<file path="config.mk">
export PLATFORM = ihp-sg13g2
export DESIGN_NAME = spi_cmd_rx
export DESIGN_NICKNAME = d
export VERILOG_FILES = /design/src/rtl/spi_cmd_rx_pkg.sv /design/src/rtl/sync_bit.sv /design/src/rtl/spi_cmd_rx.sv
export SDC_FILE = /design/constraint.sdc
export NUM_CORES = 1
export LEC_CHECK = 0
export ABC_AREA = 1
export BUFFER_PORTS_ARGS = -buffer_cell sg13g2_buf_2
export CAP_MARGIN = 20
export CORE_MARGIN = 22
export CORE_UTILIZATION = 57
export CTS_CLUSTER_SIZE = 5
export DETAILED_ROUTE_END_ITERATION = 6
export GPL_ROUTABILITY_DRIVEN = 0
export GPL_TIMING_DRIVEN = 0
export PLACE_DENSITY = 0.81
export SLEW_MARGIN = 20
export SYNTH_ARGS = -nofsm -noshare
export SYNTH_HDL_FRONTEND = slang
export SYNTH_SLANG_ARGS = --single-unit
</file>
<file path="constraint.sdc">
create_clock -name clk -period 1.3 [get_ports clk]
set_input_delay 0 -clock clk [delete_from_list [all_inputs] [get_ports clk]]
set_output_delay 0 -clock clk [all_outputs]
set_load 0.1 [all_outputs]
</file>
<file path="src/rtl/spi_cmd_rx_pkg.sv">
// rtl/spi_cmd_rx_pkg.sv - frame layout constants and receiver state encoding
package spi_cmd_rx_pkg;

    localparam int SPI_FRAME_BITS = 64;
    localparam int SPI_CNT_W      = 7;

    localparam int SPI_CMD_MSB  = 63;
    localparam int SPI_CMD_LSB  = 48;
    localparam int SPI_ADDR_MSB = 47;
    localparam int SPI_ADDR_LSB = 40;
    localparam int SPI_DATA_MSB = 39;
    localparam int SPI_DATA_LSB = 0;

    typedef enum logic [1:0] {
        SRX_IDLE  = 2'd0,
        SRX_SHIFT = 2'd1,
        SRX_CHECK = 2'd2
    } srx_state_t;

endpackage

</file>
<file path="src/rtl/sync_bit.sv">
// rtl/sync_bit.sv - multi-flop single-bit synchroniser with selectable reset value
module sync_bit #(
    parameter int   STAGES    = 2,
    parameter logic RESET_VAL = 1'b0
) (
    input  logic clk,
    input  logic resetn,
    input  logic d,
    output logic q
);

    logic [STAGES-1:0] ff;

    // Shift the asynchronous input through STAGES flops
    always_ff @(posedge clk) begin
        if (!resetn) begin
            ff <= {STAGES{RESET_VAL}};
        end else begin
            ff <= {ff[STAGES-2:0], d};
        end
    end

    assign q = ff[STAGES-1];

endmodule

</file>
<file path="src/rtl/spi_cmd_rx.sv">
// rtl/spi_cmd_rx.sv - oversampled SPI mode-0 command frame deserialiser
module spi_cmd_rx
    import spi_cmd_rx_pkg::*;
#(
    parameter int SYNC_STAGES = 2,
    parameter int FRAME_BITS  = SPI_FRAME_BITS
) (
    input  logic        clk,
    input  logic        resetn,
    input  logic        spi_sclk,
    input  logic        spi_mosi,
    input  logic        spi_cs_n,
    output logic [15:0] spi_cmd_r,
    output logic [7:0]  spi_addr_r,
    output logic [39:0] spi_data_r,
    output logic        spi_data_valid_r,
    output logic        frame_err,
    output logic        busy
);

    localparam logic [SPI_CNT_W-1:0] CNT_FULL = SPI_CNT_W'(FRAME_BITS);
    localparam logic [SPI_CNT_W-1:0] CNT_MAX  = SPI_CNT_W'(FRAME_BITS + 1);

    logic sclk_s, mosi_s, cs_s;
    logic sclk_d, cs_d;
    logic sclk_rise, cs_fall, cs_rise;

    srx_state_t                state;
    logic [FRAME_BITS-1:0]     shift_reg;
    logic [SPI_CNT_W-1:0]      bit_cnt;
    logic                      chk_ok;
    logic                      chk_err;

    sync_bit #(.STAGES(SYNC_STAGES), .RESET_VAL(1'b0)) u_sync_sclk (
        .clk(clk), .resetn(resetn), .d(spi_sclk), .q(sclk_s)
    );

    sync_bit #(.STAGES(SYNC_STAGES), .RESET_VAL(1'b0)) u_sync_mosi (
        .clk(clk), .resetn(resetn), .d(spi_mosi), .q(mosi_s)
    );

    sync_bit #(.STAGES(SYNC_STAGES), .RESET_VAL(1'b1)) u_sync_cs (
        .clk(clk), .resetn(resetn), .d(spi_cs_n), .q(cs_s)
    );

    // One-cycle delayed copies of the synchronised strobes for edge detection
    always_ff @(posedge clk) begin
        if (!resetn) begin
            sclk_d <= 1'b0;
            cs_d   <= 1'b1;
        end else begin
            sclk_d <= sclk_s;
            cs_d   <= cs_s;
        end
    end

    assign sclk_rise = sclk_s & ~sclk_d;
    assign cs_fall   = ~cs_s & cs_d;
    assign cs_rise   = cs_s & ~cs_d;

    // Frame FSM: shifting, length check, and the registered broadcast outputs.
    // The check result is staged one cycle so fields and valid appear together.
    always_ff @(posedge clk) begin
        if (!resetn) begin
            state            <= SRX_IDLE;
            shift_reg        <= '0;
            bit_cnt          <= '0;
            chk_ok           <= 1'b0;
            chk_err          <= 1'b0;
            spi_cmd_r        <= '0;
            spi_addr_r       <= '0;
            spi_data_r       <= '0;
            spi_data_valid_r <= 1'b0;
            frame_err        <= 1'b0;
            busy             <= 1'b0;
        end else begin
            spi_data_valid_r <= 1'b0;
            frame_err        <= 1'b0;
            chk_ok           <= 1'b0;
            chk_err          <= 1'b0;

            if (chk_ok) begin
                spi_cmd_r        <= shift_reg[SPI_CMD_MSB:SPI_CMD_LSB];
                spi_addr_r       <= shift_reg[SPI_ADDR_MSB:SPI_ADDR_LSB];
                spi_data_r       <= shift_reg[SPI_DATA_MSB:SPI_DATA_LSB];
                spi_data_valid_r <= 1'b1;
            end
            if (chk_err) begin
                frame_err <= 1'b1;
            end

            case (state)
                SRX_IDLE: begin
                    if (cs_fall) begin
                        bit_cnt <= '0;
                        state   <= SRX_SHIFT;
                        busy    <= 1'b1;
                    end
                end
                SRX_SHIFT: begin
                    // CS release wins over a coincident SCLK edge
                    if (cs_rise) begin
                        state <= SRX_CHECK;
                        busy  <= 1'b0;
                    end else if (sclk_rise) begin
                        shift_reg <= {shift_reg[FRAME_BITS-2:0], mosi_s};
                        if (bit_cnt != CNT_MAX) begin
                            bit_cnt <= bit_cnt + 1'b1;
                        end
                    end
                end
                SRX_CHECK: begin
                    chk_ok  <= (bit_cnt == CNT_FULL);
                    chk_err <= (bit_cnt != CNT_FULL);
                    state   <= SRX_IDLE;
                end
                default: begin
                    state <= SRX_IDLE;
                    busy  <= 1'b0;
                end
            endcase
        end
    end

endmodule

</file>
==> flow_summary.json, run 1 <==
{
  "clock_sinks": 150,
  "synth_sequential_area_ratio_pct": 65.3,
  "finalHoldViolCount": 0,
  "design.portCount": 72,
  "taps": 0,
  "totalNegativeSetupSlack_ps": 0,
  "drt_pre_antenna_iters": 5,
  "layout-drive-gt1-share_pct": 18.0,
  "max_clock_freq_mhz": 813,
  "classification_of_the_worst_setup_path": "register to register",
  "timing.critical_path.from_type": "register",
  "hold-path-cell-count": 4,
  "outcome": "complete, but fails checks",
  "ir_worst_vdd_mv": 12.5,
  "die_y_um": 184,
  "pins_over_their_fanout_limit": 1,
  "start_util_pct": 59.0,
  "ys_ff_latch": 150,
  "top_layer_used": "Metal5",
  "placementRows": 36,
  "yosysTopAreaCell": "sg13g2_dfrbpq_1",
  "dpl-instance-area_um2": 13300,
  "final_cell_area_um2": 15000,
  "tritoncts.num_buffers": 49,
  "grt_first_pass_wirelength_um": 36000,
  "drv_slew": 0,
  "worst_hold_path_type": "primary input to register",
  "critical_path_arrival_ps": 1470,
  "period_share_pct": 94.6,
  "failing_checks": "max-fanout violations",
  "buffer_type_at_the_clock_tree_root": "sg13g2_buf_8",
  "drc_violation_count_after_routing": 0,
  "pwr_dens_nw_per_um2": 785,
  "die_w_um": 184,
  "clock_skew_ps": 11.0,
  "pleak_nw": 371,
  "worstHoldStart": "spi_sclk",
  "synthesis.yosys.warnings": 1,
  "cts_buffer_depth": 3,
  "sort_of_element_at_the_end_of_the_critical_path": "register",
  "cts_max_level": 5,
  "cp_data_required_time_ps": 1540,
  "report.final.setup_viol": 0,
  "numPortBuffers": 70,
  "place.detailed.hpwl_um": 16000,
  "metal2Wirelength_um": 12500,
  "synth_largest_type_area_fraction_pct": 65.3,
  "post_detailed_route_count_of_antenna_violating_nets": 0,
  "cap_violations": 0,
  "tritoncts": "built",
  "grt-ovfl-total": 0,
  "wl_metal4_um": 994,
  "syn_area_um2": 11200,
  "post_synth_inst_count": 614,
  "vias": 5272,
  "max-slew-margin-rel_pct": 90.8,
  "viasPerCell": 5.57,
  "worst-path-max-fanout": 8,
  "destination_of_the_worst_register_to_register_timing_path": "shift_reg[51]",
  "synth.top_cells.by_count": "sg13g2_dfrbpq_1, sg13g2_a21oi_1, sg13g2_o21ai_1",
  "antenna_found_initial": 0,
  "fillCellCount": 717,
  "period_needed_ps": 1230,
  "largest_register_ff_count": 64,
  "worstReg2RegStart": "state[0]",
  "fp.dieArea_um2": 34000,
  "insertedDiodeCount": 0,
  "layout.nets": 943,
  "wirelength_um": 22700,
  "syn2layout_area_growth_pct": 33.6,
  "syn_avg_cell_area_um2": 18.3,
  "grt_max_degree": 17,
  "cts.reportedPaths.clkPinSlew_ps": 30,
  "fin_util_pct": 78.8,
  "grt.total_usage_pct": 9.16,
  "reg2reg_depth": 9,
  "detailroute.wirelength.metal3_um": 9140,
  "final_hold_slack_ps": 162,
  "routedWlPerCell_um": 24.0,
  "core_region_area_um2": 19100,
  "setup.reg_to_reg.worst_slack_ps": 70,
  "ys.flop_type": "sg13g2_dfrbpq_1",
  "post-synth-top-count-cell": "sg13g2_dfrbpq_1",
  "synth_top_cells_by_area": "sg13g2_dfrbpq_1, sg13g2_a21oi_1, sg13g2_o21ai_1, sg13g2_inv_1, sg13g2_buf_1",
  "actual_slew_at_the_worst_max_slew_pin_ps": 232,
  "hold_path_sink": "u_sync_sclk.ff[0]",
  "clkLatencyLatePin_ps": 370,
  "number_of_global_route_vias_before_repair": 5492,
  "ys_types": 21,
  "dr.first_iter.drc_count": 304
}
power breakdown:
part	switching, W	internal [W]	total [W]
Combinational	0.000175	0.0000592	0.000234
Clock	0.00160	0.00367	0.00527
Sequential	0.0000127	0.00629	0.00630
stage by stage:
stage	worst slack, ps	total power [W]	cells
floorplan	388	0.00650	763
global placement	227	0.00653	833
detailed placement	-184	0.00655	877
CTS	-2.38	0.0118	941
global route	-10.7	0.0121	946
finish	70.7	0.0118	946
critical path, cell delays in order (launching register included):
cell and delay (ps):
sg13g2_dfrbpq_2 230, sg13g2_nand2_2 90, sg13g2_a21oi_2 110, sg13g2_nand2_2 110, sg13g2_buf_8 110, sg13g2_buf_8 80
sg13g2_buf_4 80, sg13g2_buf_2 120, sg13g2_o21ai_1 120, sg13g2_a21oi_1 60
cell families after synthesis:
group / Yosys count / synth area share, %
buf+inv: 129 / 7.90
compound gates: 270 / 21.8
other cells: 1 / 0.0645
flops: 150 / 65.3
simple gates: 64 / 4.89
per-layer routing:
metal   vias to the layer above  track usage (%)
Metal1                     2691                -
Metal2                     2415             24.4
Metal3                      164             13.4
Metal4                        2           0.0798
Metal5                        -                0
layout by cell type (no fill, tap or decap):
cell type / synthesis / layout
sg13g2_nor2_2: 3 / 3
sg13g2_inv_4: 2 / 2
sg13g2_dlygate4sd3_1: 0 / 4
sg13g2_buf_2: 7 / 85
sg13g2_a21oi_1: 137 / 136
sg13g2_a21oi_2: 1 / 2
sg13g2_nor2b_2: 3 / 3
sg13g2_buf_1: 27 / 64
sg13g2_nor4_1: 3 / 3
sg13g2_inv_2: 1 / 1
sg13g2_buf_8: 0 / 35
sg13g2_buf_16: 0 / 16
sg13g2_nor2b_1: 2 / 2
sg13g2_inv_1: 81 / 91
sg13g2_nand2b_1: 2 / 2
sg13g2_nor2_1: 10 / 10
sg13g2_nand2_2: 7 / 7
sg13g2_dfrbpq_1: 150 / 148
sg13g2_buf_4: 11 / 14
sg13g2_nand3_1: 4 / 4
sg13g2_nor3_1: 4 / 4
sg13g2_nand2_1: 26 / 26
sg13g2_o21ai_1: 132 / 132
sg13g2_tiehi: 1 / 150
sg13g2_dfrbpq_2: 0 / 2
worst max path at each step:
stage                         from            end  slack (ps)  depth (start not counted)
final                     state[0]  shift_reg[51]          70                          9
after global routing      state[0]  shift_reg[57]         -10                          9
after CTS                 state[1]  shift_reg[57]          -2                         10
after detailed placement  state[0]  shift_reg[57]        -180                          9
after global placement    state[0]  shift_reg[59]         230                          7
after floorplan           state[0]  shift_reg[33]         390                          7
repair_timing:
item                                    4_1_cts  5_1_grt
pin swaps                                     0        3
setup buffers                                 1        5
hold buffers                                  4        0
resized for setup                            10       13
endpoints found under the setup margin       62       62
endpoints found under the hold margin        12        0
cell type report:
cell class / count / area (um2) / area share (%)
Sequential cell: 150 / 7350 / 48.9
Multi-Input combinational cell: 334 / 3010 / 20.0
Clock buffer: 49 / 1500 / 10.0
Timing Repair Buffer: 124 / 1120 / 7.47
Tie cell: 150 / 1090 / 7.24
Inverter: 84 / 470 / 3.13
Buffer: 45 / 428 / 2.85
Clock inverter: 10 / 54.4 / 0.362
Note: power is estimated with default switching activity, not from simulation.
==> run 2, diff against run 1 <==
--- a/config.mk
+++ b/config.mk
@@ -9,12 +9,12 @@
 export BUFFER_PORTS_ARGS = -buffer_cell sg13g2_buf_2
 export CAP_MARGIN = 20
 export CORE_MARGIN = 22
-export CORE_UTILIZATION = 57
+export CORE_UTILIZATION = 52
 export CTS_CLUSTER_SIZE = 5
 export DETAILED_ROUTE_END_ITERATION = 6
 export GPL_ROUTABILITY_DRIVEN = 0
 export GPL_TIMING_DRIVEN = 0
-export PLACE_DENSITY = 0.81
+export PLACE_DENSITY = 0.78
 export SLEW_MARGIN = 20
 export SYNTH_ARGS = -nofsm -noshare
 export SYNTH_HDL_FRONTEND = slang
==> constraint.sdc (replaced) <==
create_clock -name clk -period 1.01 [get_ports clk]
set_input_delay 0 -clock clk [delete_from_list [all_inputs] [get_ports clk]]
set_output_delay 0 -clock clk [all_outputs]
set_load 0.1 [all_outputs]
==> flow_summary.json, run 2 (synthesized netlist as in run 1, its figures left out) <==
{
  "drv_slew": 0,
  "reg2reg_depth": 10,
  "drc_violation_count_after_routing": 0,
  "totalNegativeSetupSlack_ps": -4870,
  "fp.dieArea_um2": 36500,
  "grt.total_usage_pct": 8.64,
  "period_needed_ps": 1140,
  "dpl-instance-area_um2": 13300,
  "routedWlPerCell_um": 26.5,
  "period_share_pct": 113,
  "report.final.setup_viol": 67,
  "clock_skew_ps": 5.96,
  "viasPerCell": 5.78,
  "final_cell_area_um2": 15900,
  "taps": 0,
  "worst_hold_path_type": "primary input to register",
  "tritoncts": "built",
  "clock_sinks": 150,
  "largest_register_ff_count": 64,
  "grt_setup_unrepaired": "true",
  "max-slew-margin-rel_pct": 89.7,
  "place.detailed.hpwl_um": 16000,
  "cp_data_required_time_ps": 1250,
  "cts_max_level": 5,
  "worstReg2RegStart": "state[1]",
  "cp-startpoint": "state[1]",
  "outcome": "complete, but fails checks",
  "hold_path_sink": "sclk_d",
  "die_y_um": 191,
  "hold-path-cell-count": 5,
  "post_detailed_route_count_of_antenna_violating_nets": 0,
  "cts_buffer_depth": 3,
  "worstHoldStart": "resetn",
  "worst-path-max-fanout": 8,
  "start_util_pct": 53.3,
  "clkLatencyLatePin_ps": 370,
  "core_region_area_um2": 21100,
  "grt-ovfl-total": 0,
  "timing.final.ws_setup_ps": -131,
  "placementRows": 38,
  "actual_slew_at_the_worst_max_slew_pin_ps": 258,
  "layout.nets": 958,
  "syn2layout_area_growth_pct": 41.1,
  "fillCellCount": 814,
  "cap_violations": 0,
  "grt_first_pass_wirelength_um": 36300,
  "finalHoldViolCount": 0,
  "design.portCount": 72,
  "timing.critical_path.from_type": "register",
  "max_clock_freq_mhz": 876,
  "grt_max_degree": 17,
  "ir_worst_vdd_mv": 12.3,
  "numPortBuffers": 70,
  "cts.reportedPaths.clkPinSlew_ps": 30,
  "pins_over_their_fanout_limit": 1,
  "wirelength_um": 25500,
  "setup.reg_to_reg.worst_slack_ps": -130,
  "destination_of_the_worst_register_to_register_timing_path": "shift_reg[15]",
  "buffer_type_at_the_clock_tree_root": "sg13g2_buf_8",
  "drt_pre_antenna_iters": 5,
  "critical_path_arrival_ps": 1380,
  "dr.first_iter.drc_count": 387,
  "vias": 5557,
  "classification_of_the_worst_setup_path": "register to register",
  "layout-drive-gt1-share_pct": 21.6,
  "antenna_found_initial": 0,
  "final_cell_mix": "sg13g2_tiehi, sg13g2_dfrbpq_1, sg13g2_o21ai_1",
  "layout.cells.most_common": "sg13g2_tiehi",
  "sort_of_element_at_the_end_of_the_critical_path": "register",
  "insertedDiodeCount": 0,
  "pwr_dens_nw_per_um2": 963,
  "tritoncts.num_buffers": 49,
  "failing_checks": "max-fanout violations, negative setup slack",
  "number_of_global_route_vias_before_repair": 5338,
  "die_w_um": 191,
  "pleak_nw": 467
}
## run 2: cell types whose count changed in the layout (fill, tap and decap cells not counted), moves of 5 or more
cell and delta:
sg13g2_buf_1 -5, sg13g2_a21oi_1 -10, sg13g2_a21oi_2 +10, sg13g2_buf_16 +13, sg13g2_buf_8 +10
## run 2: repair_timing
action / in CTS / in global routing
endpoints found under the hold margin: 14 / 0
gates cloned: 0 / 0
setup endpoints to repair: 124 / 101
setup buffers: 14 / 7
resized for setup: 73 / 37
hold buffers: 5 / 0
pin swaps: 11 / 11
## run 2: area by class of cell
type	instances	area [um2]	area share, %
buffer	44	586	3.69
clock buffer	49	1500	9.48
clock inverter	10	54.4	0.343
inverter	84	474	2.98
multi-input combinational	334	3090	19.4
sequential	150	7360	46.3
tie	150	1090	6.86
timing repair buffer	140	1720	10.9
## run 2: layer usage
metal,track usage [%],wire length (um)
Metal2,23.9,14700
Metal5,0,0
Metal3,12.1,9580
Metal4,0,1230
## run 2: worst max path at each step
| stage | to | slack [ps] |
|---|---|---|
| final | shift_reg[15] | -130 |
| after global routing | shift_reg[28] | -170 |
| after CTS | shift_reg[15] | -100 |
| after detailed placement | shift_reg[56] | -440 |
| after global placement | shift_reg[56] | -70 |
| after floorplan | shift_reg[33] | 100 |
## run 2: worst max-delay path, stage by stage (launching register included)
cell and delay [ps]:
sg13g2_dfrbpq_2 190, sg13g2_inv_4 30, sg13g2_nand2_2 50, sg13g2_a21oi_2 80, sg13g2_nand2_2 110, sg13g2_buf_8 110
sg13g2_buf_16 80, sg13g2_buf_16 80, sg13g2_buf_16 70, sg13g2_o21ai_1 120, sg13g2_a21oi_1 70
## run 2: stage by stage
step           hold slack (ps)  utilization, %  cells  worst slack [ps]  total power [W]
6_report                  48.2            75.2    961              -131           0.0153
5_1_grt                   56.5            75.2    961              -175           0.0156
4_1_cts                   34.3            73.3    954             -95.5           0.0152
3_5_place_dp               158            63.0    877              -440          0.00843
3_3_place_gp               150            61.5    833             -68.2          0.00841
2_1_floorplan             83.1               -    763              97.8          0.00836
## run 2: power breakdown
group	internal [W]	switching, W
logic	0.000106	0.000253
registers	0.00809	0.0000157
clock network	0.00472	0.00210
total	0.0129	0.00237
==> run 3, diff against run 2 <==
--- a/config.mk
+++ b/config.mk
@@ -8,6 +8,7 @@
 export ABC_AREA = 1
 export BUFFER_PORTS_ARGS = -buffer_cell sg13g2_buf_2
 export CAP_MARGIN = 20
+export CORE_ASPECT_RATIO = 0.5
 export CORE_MARGIN = 22
 export CORE_UTILIZATION = 52
 export CTS_CLUSTER_SIZE = 5
==> flow_summary.json, run 3 (synthesized netlist as in run 1, its figures left out) <==
{
  "outcome": "complete, but fails checks",
  "failing_checks": "max-fanout violations, negative setup slack",
  "place.detailed.hpwl_um": 16000,
  "numPortBuffers": 70,
  "pleak_nw": 481,
  "hold_path_sink": "spi_data_r[23]",
  "sort_of_element_at_the_end_of_the_critical_path": "register",
  "destination_of_the_worst_register_to_register_timing_path": "shift_reg[53]",
  "vias": 5474,
  "worstReg2RegStart": "state[1]",
  "worst_path_max_stage_delay_ps": 190,
  "pins_over_their_fanout_limit": 1,
  "period_needed_ps": 1140,
  "detailroute.wirelength.metal3_um": 9730,
  "crit_path_frequent_cell": "sg13g2_buf_16",
  "pwr_dens_nw_per_um2": 969,
  "setup.reg_to_reg.worst_slack_ps": -130,
  "routedWlPerCell_um": 26.0,
  "clock_skew_ps": 6.55,
  "taps": 0,
  "finalHoldViolCount": 0,
  "cts_buffer_depth": 3,
  "layout-drive-gt1-share_pct": 22.0,
  "tritoncts.num_buffers": 49,
  "max_clock_freq_mhz": 881,
  "classification_of_the_worst_setup_path": "register to register",
  "grt-ovfl-total": 0,
  "drc_violation_count_after_routing": 0,
  "cp_data_required_time_ps": 1250,
  "layout.nets": 964,
  "drt_pre_antenna_iters": 4,
  "cap_violations": 0,
  "metal2Wirelength_um": 13800,
  "wl_metal4_um": 1540,
  "critical_path_arrival_ps": 1380,
  "report.final.setup_viol": 57,
  "die_y_um": 148,
  "buffer_type_at_the_clock_tree_root": "sg13g2_buf_8",
  "grt_max_degree": 17,
  "ir_worst_vdd_mv": 11.5,
  "grt_first_pass_wirelength_um": 38000,
  "post_detailed_route_count_of_antenna_violating_nets": 0,
  "hold-path-cell-count": 5,
  "timing.critical_path.depth": 10,
  "largest_register_ff_count": 64,
  "final_cell_mix": "sg13g2_tiehi, sg13g2_dfrbpq_1, sg13g2_o21ai_1",
  "actual_slew_at_the_worst_max_slew_pin_ps": 245,
  "design.portCount": 72,
  "layout.cells.most_common": "sg13g2_tiehi",
  "buf_inv_on_cp": 5,
  "grt_setup_unrepaired": "true",
  "cts_max_level": 5,
  "viasPerCell": 5.66,
  "timing.critical_path.from_type": "register",
  "insertedDiodeCount": 0,
  "worstHoldStart": "resetn",
  "timing.critical_path.slowest_stage_cell": "sg13g2_dfrbpq_2",
  "preCtsSetupSlack_ps": -439,
  "tritoncts": "built",
  "cts.reportedPaths.clkPinSlew_ps": 20,
  "wirelength_um": 25100,
  "core_region_area_um2": 21200,
  "cpLargestDelayFamily": "buffers and inverters",
  "worst-path-max-fanout": 8,
  "timing.final.ws_setup_ps": -126,
  "drv_slew": 0,
  "worst_hold_path_type": "primary input to register",
  "fp.dieArea_um2": 37300,
  "syn2layout_area_growth_pct": 39.9,
  "number_of_global_route_vias_before_repair": 5529,
  "die_w_um": 252,
  "max-slew-margin-rel_pct": 90.2,
  "clkLatencyLatePin_ps": 370,
  "clock_sinks": 150,
  "reg2reg_depth": 10,
  "final_hold_slack_ps": 70.4,
  "placementRows": 27,
  "antenna_found_initial": 0,
  "crit_path_cell_trace": "inv_4, nand2_2, a21oi_2, nand2_2, buf_8, buf_16, buf_16, buf_16, o21ai_1, a21oi_1",
  "grt.total_usage_pct": 8.70,
  "start_util_pct": 53.0,
  "period_share_pct": 112,
  "dr.first_iter.drc_count": 512
}
## run 3: changes by cell type in the layout (fill, tap and decap cells not counted), moves of 3 or more
| cell | change |
|---|---|
| sg13g2_nor3_1 | -3 |
| sg13g2_nor3_2 | +3 |
| sg13g2_nand2_1 | -3 |
| sg13g2_nand2_2 | +3 |
| sg13g2_buf_16 | -6 |
| sg13g2_buf_2 | +7 |
## run 3: worst max path at each step
stage | start | to
6_report | state[1] | shift_reg[53]
5_1_grt | state[1] | shift_reg[28]
4_1_cts | state[1] | shift_reg[53]
3_5_place_dp | state[1] | shift_reg[32]
3_3_place_gp | state[0] | shift_reg[14]
2_1_floorplan | state[0] | shift_reg[33]
## run 3: final cells by class
class	count	area (um2)
Timing Repair Buffer	147	1660
Tie cell	150	1090
Sequential cell	150	7360
Fill cell	811	5480
Inverter	84	474
Buffer	43	494
Multi-Input combinational cell	334	3100
Clock inverter	10	54.4
Clock buffer	49	1500
## run 3: where the power goes
| group | internal [W] | switching, W |
|---|---|---|
| sequential | 0.00810 | 0.0000163 |
| combinational | 0.000104 | 0.000245 |
| clock | 0.00472 | 0.00206 |
## run 3: metal layers
layer / global-route usage (%) / part of all wire (%) / vias to the layer above
Metal4: 0.493 / 6.1 / 6
Metal2: 23.6 / 55 / 2482
Metal3: 12.3 / 39 / 245
Metal5: 0 / 0.31 / -
Metal1: - / - / 2741
## run 3: worst register-to-register path, stage delays in order, from the launching register on
cell and delay (ps):
sg13g2_dfrbpq_2 190, sg13g2_inv_4 30, sg13g2_nand2_2 60, sg13g2_a21oi_2 90, sg13g2_nand2_2 110, sg13g2_buf_8 110
sg13g2_buf_16 80, sg13g2_buf_16 80, sg13g2_buf_16 80, sg13g2_o21ai_1 120, sg13g2_a21oi_1 60
## run 3: metrics by stage
step           TNS, ps  util [%]  instance area [um2]  instances  power [W]
5_1_grt          -7490      74.2                15700        967     0.0156
4_1_cts          -1360      73.1                15500        964     0.0152
6_report         -4200      74.2                15700        967     0.0152
2_1_floorplan        0         -                12300        763    0.00836
3_5_place_dp    -31910      62.6                13300        877    0.00843
3_3_place_gp     -2470      61.1                13000        833    0.00841
## run 3: what timing repair did
| action | 4_1_cts | 5_1_grt |
|---|---|---|
| pin swaps | 10 | 12 |
| setup buffers | 23 | 12 |
| hold buffers | 7 | 0 |
| hold endpoints to repair | 16 | 0 |
| resized for setup | 68 | 37 |
| endpoints found under the setup margin | 131 | 93 |
